### src/rtl/mem_arbiter.sv
// rtl/mem_arbiter.sv - single-port memory arbiter between fetch (IF) and load/store (D); optional MEM_ARB_PERF_EN counters
module mem_arbiter #(
    parameter int ADDR_W = 32,
    parameter int DATA_W = 32
) (
    input  logic                clk,
    input  logic                reset,
    input  logic                if_req,
    input  logic [ADDR_W-1:0]   if_addr,
    output logic [DATA_W-1:0]   if_rdata,
    output logic                if_ready,
    output logic                if_stall,
    input  logic                d_req,
    input  logic                d_we,
    input  logic [ADDR_W-1:0]   d_addr,
    input  logic [DATA_W-1:0]   d_wdata,
    input  logic [DATA_W/8-1:0] d_be,
    output logic [DATA_W-1:0]   d_rdata,
    output logic                d_ready,
    output logic                d_stall,
    input  logic                flush,
    output logic                mem_en,
    output logic                mem_we,
    output logic [ADDR_W-1:0]   mem_addr,
    output logic [DATA_W-1:0]   mem_wdata,
    output logic [DATA_W/8-1:0] mem_be,
    input  logic [DATA_W-1:0]   mem_rdata,
    input  logic                mem_valid
`ifdef MEM_ARB_PERF_EN
    ,
    output logic [31:0]         perf_if_stall,
    output logic [31:0]         perf_d_stall,
    output logic [31:0]         perf_conflict
`endif
);

    localparam int BE_W = DATA_W / 8;

    typedef enum logic [1:0] {IDLE, ISSUE, WAIT, DONE} state_t;

    state_t              state, state_nx;
    logic                owner_d;     // 1: data port owns the transaction, 0: fetch
    logic                kill;        // fetch in flight was flushed; drop its completion
    logic                cmd_we;
    logic [ADDR_W-1:0]   cmd_addr;
    logic [DATA_W-1:0]   cmd_wdata;
    logic [BE_W-1:0]     cmd_be;

    // State register
    always_ff @(posedge clk) begin
        if (reset) state <= IDLE;
        else       state <= state_nx;
    end

    // Next-state logic; data wins over fetch, a flushed fetch is not started
    always_comb begin
        state_nx = state;
        case (state)
            IDLE:    if (d_req || (if_req && !flush)) state_nx = ISSUE;
            ISSUE:   state_nx = WAIT;
            WAIT:    if (mem_valid) state_nx = DONE;
            DONE:    state_nx = IDLE;
            default: state_nx = IDLE;
        endcase
    end

    // Capture the winning request as the command for this transaction
    always_ff @(posedge clk) begin
        if (reset) begin
            owner_d   <= 1'b0;
            cmd_we    <= 1'b0;
            cmd_addr  <= '0;
            cmd_wdata <= '0;
            cmd_be    <= '0;
        end else if (state == IDLE) begin
            if (d_req) begin
                owner_d   <= 1'b1;
                cmd_we    <= d_we;
                cmd_addr  <= d_addr;
                cmd_wdata <= d_wdata;
                cmd_be    <= d_we ? d_be : {BE_W{1'b1}};
            end else if (if_req && !flush) begin
                owner_d   <= 1'b0;
                cmd_we    <= 1'b0;
                cmd_addr  <= if_addr;
                cmd_wdata <= '0;
                cmd_be    <= {BE_W{1'b1}};
            end
        end
    end

    // Remember a flush that hits an outstanding fetch; forget it once back in IDLE
    always_ff @(posedge clk) begin
        if (reset)
            kill <= 1'b0;
        else if (state == DONE)
            kill <= 1'b0;
        else if (flush && !owner_d && (state == ISSUE || state == WAIT))
            kill <= 1'b1;
    end

    // Response data goes to the owner's register and is held until its next completion
    always_ff @(posedge clk) begin
        if (reset) begin
            if_rdata <= '0;
            d_rdata  <= '0;
        end else if (state == WAIT && mem_valid) begin
            if (owner_d) d_rdata  <= mem_rdata;
            else         if_rdata <= mem_rdata;
        end
    end

    // Memory command is only driven during ISSUE so the port reads zero otherwise
    always_comb begin
        mem_en    = (state == ISSUE);
        mem_we    = mem_en && cmd_we;
        mem_addr  = mem_en ? cmd_addr  : '0;
        mem_wdata = mem_en ? cmd_wdata : '0;
        mem_be    = mem_en ? cmd_be    : '0;
        if_ready  = (state == DONE) && !owner_d && !(kill || flush);
        d_ready   = (state == DONE) && owner_d;
        if_stall  = if_req && !if_ready;
        d_stall   = d_req && !d_ready;
    end

`ifdef MEM_ARB_PERF_EN
    // Saturating stall and conflict counters
    always_ff @(posedge clk) begin
        if (reset) begin
            perf_if_stall <= '0;
            perf_d_stall  <= '0;
            perf_conflict <= '0;
        end else begin
            if (if_stall && perf_if_stall != '1) perf_if_stall <= perf_if_stall + 32'd1;
            if (d_stall && perf_d_stall != '1)   perf_d_stall  <= perf_d_stall + 32'd1;
            if (state == IDLE && if_req && d_req && perf_conflict != '1)
                perf_conflict <= perf_conflict + 32'd1;
        end
    end
`endif

endmodule

### config.mk
export PLATFORM = asap7
export DESIGN_NAME = mem_arbiter
export DESIGN_NICKNAME = d
export VERILOG_FILES = /design/src/rtl/mem_arbiter.sv
export SDC_FILE = /design/constraint.sdc
export NUM_CORES = 1
export LEC_CHECK = 0
export BUFFER_PORTS_ARGS = -buffer_cell BUFx4_ASAP7_75t_R
export CAP_MARGIN = 15
export CELL_PAD_IN_SITES_DETAIL_PLACEMENT = 1
export CELL_PAD_IN_SITES_GLOBAL_PLACEMENT = 1
export CORE_ASPECT_RATIO = 0.75
export CORE_MARGIN = 1
export CORE_UTILIZATION = 39
export CORNER = WC
export DETAILED_ROUTE_END_ITERATION = 6
export PLACE_DENSITY_LB_ADDON = 0.1
export SETUP_SLACK_MARGIN = 10.0
export SYNTH_ARGS = -nofsm -noshare
export SYNTH_HDL_FRONTEND = slang
export SYNTH_SLANG_ARGS = --single-unit
export TNS_END_PERCENT = 20
### constraint.sdc
# times in ps, capacitances in fF
create_clock -name clk -period 390 [get_ports clk]
set_input_delay 39 -clock clk [delete_from_list [all_inputs] [get_ports clk]]
set_output_delay 39 -clock clk [all_outputs]
set_load 0.5 [all_outputs]
Yosys cells after proc, flatten, opt, wreduce, memory -nomap -nowiden
Cells that the tools add are included.
- equality and inequality tests: 5
- muxes and demuxes: 16
- bitwise operators: 1
- reductions and logical operators: 25
- operators by type and width (kind ; count):
    $mux W32 ; 6
    $mux W4 ; 4
    $logic_and A1 B1 Y1 ; 10
    $pmux W2 S4 ; 1
    $reduce_and A2 Y1 ; 4
    $logic_not A1 Y1 ; 5
    $eq A2 B2 Y1 const B ; 2
    $mux W2 ; 2
    $ne A2 B2 Y1 const B ; 2
    $logic_or A1 B1 Y1 ; 3
    $mux W1 ; 3
    $eq A2 B1 Y1 const B ; 1
    $logic_not A2 Y1 ; 1
    $reduce_bool A2 Y1 ; 1
    $reduce_or A2 Y1 ; 1
    $not A1 Y1 ; 1
- register bits after elaboration: 137
- bits of input ports: 139
- output and inout port bits: 138
- logic and storage cells: 56

Depth between registers and ports, before layout
Gate-level depths: netlist of run 1.
- depth after elaboration: 5
- gate-level depth with buffers: 7

Least setup slack after synthesis of run 1
OpenSTA, ideal clock, no wires.
- path type: reg2reg
- start: register state[1]
- end: register if_rdata[10]
- library setup time: 27.3 ps
- data arrival time: 336.6 ps
- required time: 362.7 ps
- path slack: 26.1 ps
- cell stages (with the launch flop): 8
- path buffers: 4
- clock period less this slack: 363.9 ps
- cell sequence: DFFHQNx1 > BUFx3 > OR4x1 > BUFx6f > BUFx12f > NAND2x1 > OA211x2 > BUFx3
- cells in the longest elaborated chain, start to end: 3
- ends and longest elaborated chain (element ; RTL line ; source):
    start: declaration ; 41 ; state_t state, state_nx;
    start signal: assignment ; 52 ; else state <= state_nx;
    $eq A2 B2 Y1 ; 107 ; end else if (state == WAIT && mem_valid) begin
    $logic_and A1 B1 Y1 ; 107 ;
    $reduce_and A2 Y1 (no line) ; -- ;
    end signal: assignment ; 109 ; else if_rdata <= mem_rdata;
    end: declaration ; 10 ; output logic [DATA_W-1:0] if_rdata,
No other way between the ends.
A chain may end at the register's enable or synchronous reset.

Worst setup path after layout of run 1
- start: register state[1]
- end: output port if_stall
- cells in the longest elaborated chain, start to end: 5
- ends and longest elaborated chain (element ; RTL line ; source):
    $eq A2 B2 Y1 ; 120 ; if_ready = (state == DONE) && !owner_d && !(kill || flush);
    $logic_and A1 B1 Y1 (2 in a row) ; 120 ;
    $logic_not A1 Y1 ; 122 ; if_stall = if_req && !if_ready;
    $logic_and A1 B1 Y1 ; 122 ;
    end: declaration ; 12 ; output logic if_stall,
No other way between the ends.

==> results of run 1 <==
-- power groups by stage --
stage          Sequential, W  Combinational (W)  Clock, W
3_3_place_gp        0.000387           0.000178         0
3_5_place_dp        0.000387           0.000178         0
6_report            0.000377           0.000216  0.000358
2_1_floorplan       0.000386           0.000157         0
4_1_cts             0.000377           0.000207  0.000364
5_1_grt             0.000378           0.000227  0.000375
-- registers in the layout (all words and copies together) (netlist names) --
| signal | flops |
|---|---|
| cmd_addr | 32 |
| cmd_be | 4 |
| cmd_wdata | 32 |
| cmd_we | 1 |
| d_rdata | 32 |
| if_rdata | 32 |
| kill | 1 |
| owner_d | 1 |
| state | 2 |
-- Yosys cell counts (all sizes together) --
| cell type | number |
|---|---|
| AND2 | 33 |
| AND3 | 70 |
| NAND2 | 67 |
| NOR2 | 6 |
| BUF | 201 |
| OA211 | 100 |
| INV | 142 |
| AOI211 | 1 |
| AOI21 | 2 |
| AO32 | 32 |
| OR3 | 2 |
| OR4 | 2 |
| OR2 | 2 |
| AO21 | 70 |
| AND4 | 1 |
| OA21 | 2 |
| DFFHQN | 137 |
-- layer usage --
metal	part of all wire	routed length (um)	global-route usage	vias up
M1	-	-	-	3330
M2	0.41	1130	0.220	4441
M3	0.43	1190	0.169	511
M4	0.11	307	0.0508	160
M5	0.055	152	0.0361	0
M6	0	0	0	0
M7	0	0	0	-
-- per-stage QoR --
step / power (W) / TNS (ps)
6_report: 0.000951 / -4529
5_1_grt: 0.000980 / -6780
4_1_cts: 0.000947 / -3664
3_5_place_dp: 0.000566 / 0
3_3_place_gp: 0.000565 / 0
2_1_floorplan: 0.000543 / 0
-- worst max-delay path: stages, from the launching register on --
cell and delay, ps:
DFFHQNx3 119, OR2x2 49, INVx2 14, AND4x1 53, NOR2x1 23, BUFx4f 28
-- cell families (layout without fill, tap and decap cells) --
family | after synthesis | count (layout) | synth area share
AOI/OAI and AO/OA | 207 | 207 | 0.213
buffers and inverters | 343 | 657 | 0.246
and+or+nand+nor | 183 | 183 | 0.155
DFF | 137 | 137 | 0.385
-- final cells by class --
type                    instances  area, um2  area share
clock buffers                  27       5.29      0.0381
clock inverters                 5      0.467     0.00336
inverters                     142       6.30      0.0453
multi-input cells             390       38.3       0.276
flip-flops and latches        137       40.0       0.288
well taps                     104       3.03      0.0218
repair buffers                483       45.6       0.328
-- what timing repair did --
action,4_1_cts,5_1_grt
gates resized for setup,35,25
pin swaps,3,3
hold endpoints to repair,109,41
endpoints found under the setup margin,74,203
setup buffers,6,2
hold buffers,139,33
gates cloned,3,2
-- worst max path at each step --
stage | start | endpoint | slack (ps)
3_3_place_gp | state[1] | if_rdata[8] | 30
4_1_cts | state[1] | if_stall | -70
3_5_place_dp | state[1] | if_rdata[7] | 26
2_1_floorplan | state[1] | if_rdata[10] | 26
6_report | state[1] | if_stall | -59
5_1_grt | state[1] | if_stall | -79
==> results.yml, run 1 <==
status:
  status: "finished with violations"
  violations: "negative setup slack"
drt:
  drt_wl_total_um: 2780
  ant_nets: 0
  drt_pass1_iterations: 4
  drc: 0
  avgViaCountPerCell: 6.55
  drt_iter0_markers: 126
  vias: 8442
  wl_per_cell_um: 2.16
floorplanning:
  io_pins: 277
  fp-row-count: 52
  die_w_um: 20.8
  core_area_um2: 264
  die_h_um: 16.1
  die_area_um2: 336
  start_util: 0.393
timing:
  hold_slack_ps: 8.28
  clock_skew_ps: 7.95
  finalCriticalPeriod_ps: 449
  maxSlewHeadroom: 0.190
  maxSlewViolCount: 0
  setup_slack_ps: -59.0
  fin_crit_sh: 1.15
  hold_viol: 0
  fmax_mhz: 2230
  tightest_slew_ps: 259
  setup_viol: 161
  rsz0062_at_grt: "true"
yosys:
  syn_area_um2: 104
  synth_cells: 870
  synth_top_area_cell: "DFFHQNx1"
  syn_nets: 1009
  ys_top_cells_by_area: "DFFHQNx1 39%, OA211x2 11%, BUFx2 7.7%"
  ys_warn_count: 1
  ys_seq_area_frac: 0.385
  synth.top_cell.area_share: 0.385
  syn_area_per_cell_um2: 0.119
  ys_ff_latch: 137
  ys_types: 23
placed_design:
  portBuffers: 276
  dp_cells: 1071
  place_area_um2: 118
  routabilityCongestion: 0.548
  dp_hpwl_um: 1780
  post-place-ws_ps: 26.0
run:
  drv_cap: 0
final_layout:
  stdcell_count: 1288
  antennaDiodeCount: 0
  drive_gt1_frac: 0.557
  nets: 1310
  layout_common_cells: "263 x BUFx4, 185 x BUFx2, 138 x INVx1"
  layout_commonest_cell: "BUFx4"
  area.growth.synth_to_final_pct: 34.1
  fin_area_um2: 139
  utilization: 0.527
  fillCellCount: 1887
worst_hold_path:
  hold_path.class: "input pin to register"
  min-delay-start: "if_addr[29]"
  hold_end: "cmd_addr[29]"
  hold_depth: 3
grt:
  grt_max_degree: 98
  grt_overflow: 0
  globalRouteTotalUtil: 0.0963
  grt_pass1_vias: 7999
  grt_pass1_wl_um: 4140
pwr:
  p_per_area_mw_per_mm2: 6840
  internal_power_w: 0.000717
  p_sw_frac: 0.243
  p_leak_nw: 2200
  pwr-share-comb: 0.228
  switching_power_w: 0.000231
  ir_drop_v: 0.00275
  pwr-share-seq: 0.396
  power_frac_clock: 0.376
setup_path:
  r2r_end: "if_rdata[27]"
  reg2reg_depth: 6
  end_kind: "output pin"
  cp.arrival_ps: 410
  path_max_fanout: 6
  worstPathRequired_ps: 351
  worstSetupStartpointType: "register"
  worstReg2RegStart: "state[0]"
  r2r_slack_ps: -27
  crit_type: "register to output pin"
cts:
  cts.path.max_buffers: 2
  insertion_delay_ps: 123
  cts_root_buf: "BUFx4"
  cts_made_buffers: 17
  cts_tree: "built"
  cts_sinks: 137
  cts.htree.levels: 4
  clk_pin_slew_ps: 23
Note: power is estimated with default switching activity, not from simulation.
==> run 2: changes to the inputs <==
- CORE_UTILIZATION: 39 -> 35
- clock period: 390 -> 389 ps (I/O delays scaled with it)
==> results.yml, run 2 (synthesized netlist as in run 1, its figures left out) <==
final_layout:
  nets: 1313
  stdcell_count: 1294
  fillCellCount: 2029
  drive_gt1_frac: 0.560
  area.growth.synth_to_final_pct: 35.1
  antennaDiodeCount: 0
  layout_commonest_cell: "BUFx4"
  utilization: 0.485
  layout_common_cells: "230 x BUFx4, 179 x BUFx2, 138 x INVx1"
drt:
  wl_m2_um: 1210
  drc: 0
  drt_pass1_iterations: 4
  wl_per_cell_um: 2.25
  drt_wl_total_um: 2910
  m3_length_um: 1250
  ant_nets: 0
  avgViaCountPerCell: 6.49
  vias: 8392
  route.m4.wl_um: 274
  drt_iter0_markers: 209
status:
  violations: "negative setup slack"
  status: "finished with violations"
pwr:
  internal_power_w: 0.000700
  switching_power_w: 0.000243
  power_frac_clock: 0.367
  p_leak_nw: 2230
  pwr-share-comb: 0.234
  p_per_area_mw_per_mm2: 6750
  ir_drop_v: 0.00282
  p_sw_frac: 0.257
  pwr-share-seq: 0.399
placed_design:
  portBuffers: 276
  routabilityCongestion: 0.543
  dp_hpwl_um: 1840
  dp_cells: 1075
  post-place-ws_ps: 11.4
cts:
  cts_tree: "built"
  cts_made_buffers: 17
  insertion_delay_ps: 123
  clk_pin_slew_ps: 24
  cts.htree.levels: 4
  cts.path.max_buffers: 2
  cts_root_buf: "BUFx4"
  cts_sinks: 137
setup_path:
  setup.worst_path.start: "state[1]"
  critPathBufInv: 2
  path_max_fanout: 4
  cp.arrival_ps: 405
  r2r_slack_ps: -42
  worstReg2RegStart: "state[1]"
  reg2reg_depth: 6
  worstPathRequired_ps: 350
  path_cells: "OR2x2 > INVx2 > AND4x2 > NOR2x1 > BUFx4f"
  max_stage_delay_ps: 114
  end_kind: "output pin"
  cp_top_family: "simple AND/OR/NAND/NOR gates"
  worstSetupStartpointType: "register"
  crit_type: "register to output pin"
  slowest_stage: "DFFHQNx3"
  r2r_end: "if_rdata[4]"
floorplanning:
  start_util: 0.359
  die_h_um: 16.9
  fp-row-count: 54
  io_pins: 277
  core_area_um2: 289
  die_w_um: 21.9
  die_area_um2: 370
grt:
  grt_overflow: 0
  globalRouteTotalUtil: 0.0894
  grt_pass1_vias: 7956
  grt_max_degree: 96
  grt_pass1_wl_um: 4190
worst_hold_path:
  hold_path.class: "input pin to register"
  hold_end: "cmd_addr[13]"
  min-delay-start: "if_addr[13]"
  hold_depth: 3
timing:
  rsz0062_at_grt: "true"
  hold_viol: 0
  tns_ps: -4939
  setup_slack_ps: -54.9
  maxSlewViolCount: 0
  clock_skew_ps: 8.12
  tightest_slew_ps: 220
  finalCriticalPeriod_ps: 444
  hold_slack_ps: 5.28
  setup_viol: 138
  maxSlewHeadroom: 0.311
  fin_crit_sh: 1.14
  fmax_mhz: 2250
run:
  drv_cap: 0
-- run 2: cell types whose count changed in the layout (fill, tap and decap cells not counted), moves of 2 or more --
cell    change
BUFx2       -6
BUFx10      -6
INVx5       +2
BUFx4      -33
BUFx3       +2
INVx3       +3
BUFx6f      +8
BUFx4f     +28
-- run 2: stage by stage --
step / instance area, um2 / power [W]
after floorplan: 104 / 0.000545
after global placement: 118 / 0.000568
after detailed placement: 118 / 0.000568
after CTS: 135 / 0.000936
after global routing: 140 / 0.000973
final: 140 / 0.000946
-- run 2: final cells by class --
| cell class | instances | area, um2 | area share |
|---|---|---|---|
| Timing Repair Buffer | 486 | 46.8 | 0.334 |
| Sequential cell | 137 | 40.0 | 0.285 |
| Multi-Input combinational cell | 390 | 38.3 | 0.274 |
| Inverter | 142 | 6.30 | 0.0450 |
| Clock buffer | 20 | 4.45 | 0.0318 |
| Tap cell | 108 | 3.15 | 0.0225 |
| Clock inverter | 11 | 1.01 | 0.00718 |
-- run 2: repair_timing --
action	CTS	global route
gates resized for setup	31	73
setup buffers	8	5
endpoints found under the hold margin	107	39
pin swaps	3	7
setup endpoints to repair	101	199
cloned	1	8
hold buffers	135	31
-- run 2: power groups by stage --
stage,combinational [W],clock [W],sequential [W]
2_1_floorplan,0.000158,0,0.000387
3_3_place_gp,0.000180,0,0.000388
3_5_place_dp,0.000180,0,0.000388
4_1_cts,0.000208,0.000351,0.000377
5_1_grt,0.000234,0.000361,0.000378
6_report,0.000221,0.000347,0.000377
-- run 2: how the worst max path moves through the flow --
stage / endpoint / cells after the start
final: if_stall / 5
after global routing: mem_en / 5
after CTS: if_stall / 5
after detailed placement: cmd_addr[12] / 4
after global placement: cmd_addr[10] / 4
after floorplan: if_rdata[10] / 7
-- run 2: worst min-delay path: stages --
cell and delay [ps]:
BUFx4 33, AO21x1 29, OA211x2 46
-- run 2: layer usage --
layer,track usage,vias up,share of wire
M4,0.0420,188,0.094
M2,0.203,4379,0.41
M6,0,0,0
M5,0.0427,0,0.061
M7,0,-,0
M1,-,3335,-
M3,0.155,490,0.43
==> run 3: changes to the inputs <==
- CORE_UTILIZATION: 35 -> 40
- CTS_CLUSTER_DIAMETER: unset -> 50
- clock period: 389 -> 560 ps (I/O delays scaled with it)
==> results.yml, run 3 (synthesized netlist as in run 1, its figures left out) <==
drt:
  drc: 0
  top_layer: "M5"
  ant_nets: 0
  wl_m2_um: 1040
  drt_pass1_iterations: 4
  avgViaCountPerCell: 6.58
  route.m4.wl_um: 288
  m3_length_um: 1080
  drt_wl_total_um: 2580
  wl_per_cell_um: 2.16
  vias: 7875
  drt_iter0_markers: 205
setup_path:
  worstPathRequired_ps: 504
  max_stage_delay_ps: 115
  worstSetupStartpointType: "register"
  end_kind: "output pin"
  critPathBufInv: 3
  crit_type: "register to output pin"
  path_max_fanout: 34
  r2r_slack_ps: 84
  cp_top_family: "simple AND/OR/NAND/NOR gates"
  path_cells: "BUFx16f > OR2x2 > INVx1 > AND4x1 > NOR2x1 > BUFx4"
  cp.arrival_ps: 472
  slowest_stage: "DFFHQNx3"
timing:
  maxSlewViolCount: 0
  setup_viol: 0
  maxSlewHeadroom: 0.325
  fin_crit_sh: 0.944
  fmax_mhz: 1890
  tns_ps: 0
  tightest_slew_ps: 216
  hold_viol: 0
  finalCriticalPeriod_ps: 528
  clock_skew_ps: 8.20
  rsz0062_at_grt: "false"
  setup_slack_ps: 31.6
grt:
  grt_overflow: 0
  grt_max_degree: 95
  grt_pass1_vias: 7669
  globalRouteTotalUtil: 0.0952
  grt_pass1_wl_um: 3930
final_layout:
  fin_area_um2: 131
  area.growth.synth_to_final_pct: 26.4
  fillCellCount: 1809
  multi_input_area_um2: 38.2
  nets: 1220
  antennaDiodeCount: 0
  layout_commonest_cell: "BUFx4"
  layout_common_cells: "277 x BUFx4, 139 x INVx1, 136 x DFFHQNx1"
  seqCellArea_um2: 40.0
  utilization: 0.514
  drive_gt1_frac: 0.518
placed_design:
  post-place-ws_ps: 106
  dp_hpwl_um: 1730
  place_area_um2: 117
  portBuffers: 276
  routabilityCongestion: 0.541
cts:
  cts_root_buf: "BUFx4"
  insertion_delay_ps: 124
  cts_made_buffers: 17
  clk_pin_slew_ps: 24
  cts_sinks: 137
  cts.htree.levels: 4
  cts.path.max_buffers: 2
  cts_tree: "built"
floorplanning:
  io_pins: 277
  die_area_um2: 328
  fp-row-count: 51
  core_area_um2: 255
  die_h_um: 15.9
  die_w_um: 20.6
  start_util: 0.407
pwr:
  p_leak_nw: 2060
  power_w: 0.000665
  ir_drop_v: 0.00212
  p_per_area_mw_per_mm2: 5080
run:
  drv_cap: 0
worst_hold_path:
  hold_path.class: "input pin to register"
status:
  status: "completed"
run 3: timing repair:
item / in CTS / in global routing
endpoints found under the setup margin: 2 / 0
setup buffers: 1 / 0
resized for setup: 4 / 0
hold buffers: 102 / 0
hold endpoints to repair: 104 / 0
run 3: final cells by class:
cell class,count,area share
clock buffer,24,0.0417
clock inverter,8,0.00601
inverter,142,0.0480
multi-input combinational,390,0.292
sequential,137,0.305
tap,102,0.0227
timing repair buffer,393,0.285
run 3: through the flow:
| stage | std cells | hold slack (ps) |
|---|---|---|
| 3_5_place_dp | 1060 | 84.5 |
| 6_report | 1196 | 7.99 |
| 4_1_cts | 1196 | 3.19 |
| 2_1_floorplan | 870 | 47.3 |
| 5_1_grt | 1196 | 0.132 |
| 3_3_place_gp | 1060 | 86.8 |
run 3: path summary, 6_finish.rpt:
kind / start / to / cells after the start
setup / recovery: state[1] / if_stall / 6
hold reg to reg: kill / kill / 1
hold / removal: mem_valid / state[0] / 4
setup reg to reg: state[1] / cmd_addr[11] / 5
run 3: report_power, final:
group	leakage [nW]	internal, W	switching (W)
Sequential	365	0.000255	0.00000683
Clock	129	0.000170	0.0000992
Combinational	1560	0.0000771	0.0000552
Total	2060	0.000502	0.000161
run 3: layer usage:
| layer | GRT usage | vias up |
|---|---|---|
| M1 | - | 3150 |
| M2 | 0.206 | 4069 |
| M3 | 0.169 | 491 |
| M4 | 0.0533 | 165 |
| M5 | 0.0414 | 0 |
| M6 | 0 | 0 |
| M7 | 0 | - |
run 3: worst register-to-register path, delay by kind of cell (launching register included):
kind,cells,stage delay [ps]
buffers and inverters,2,148
flip-flops,1,115
AND/OR/NAND/NOR,2,112
AO/OA/AOI/OAI,1,77
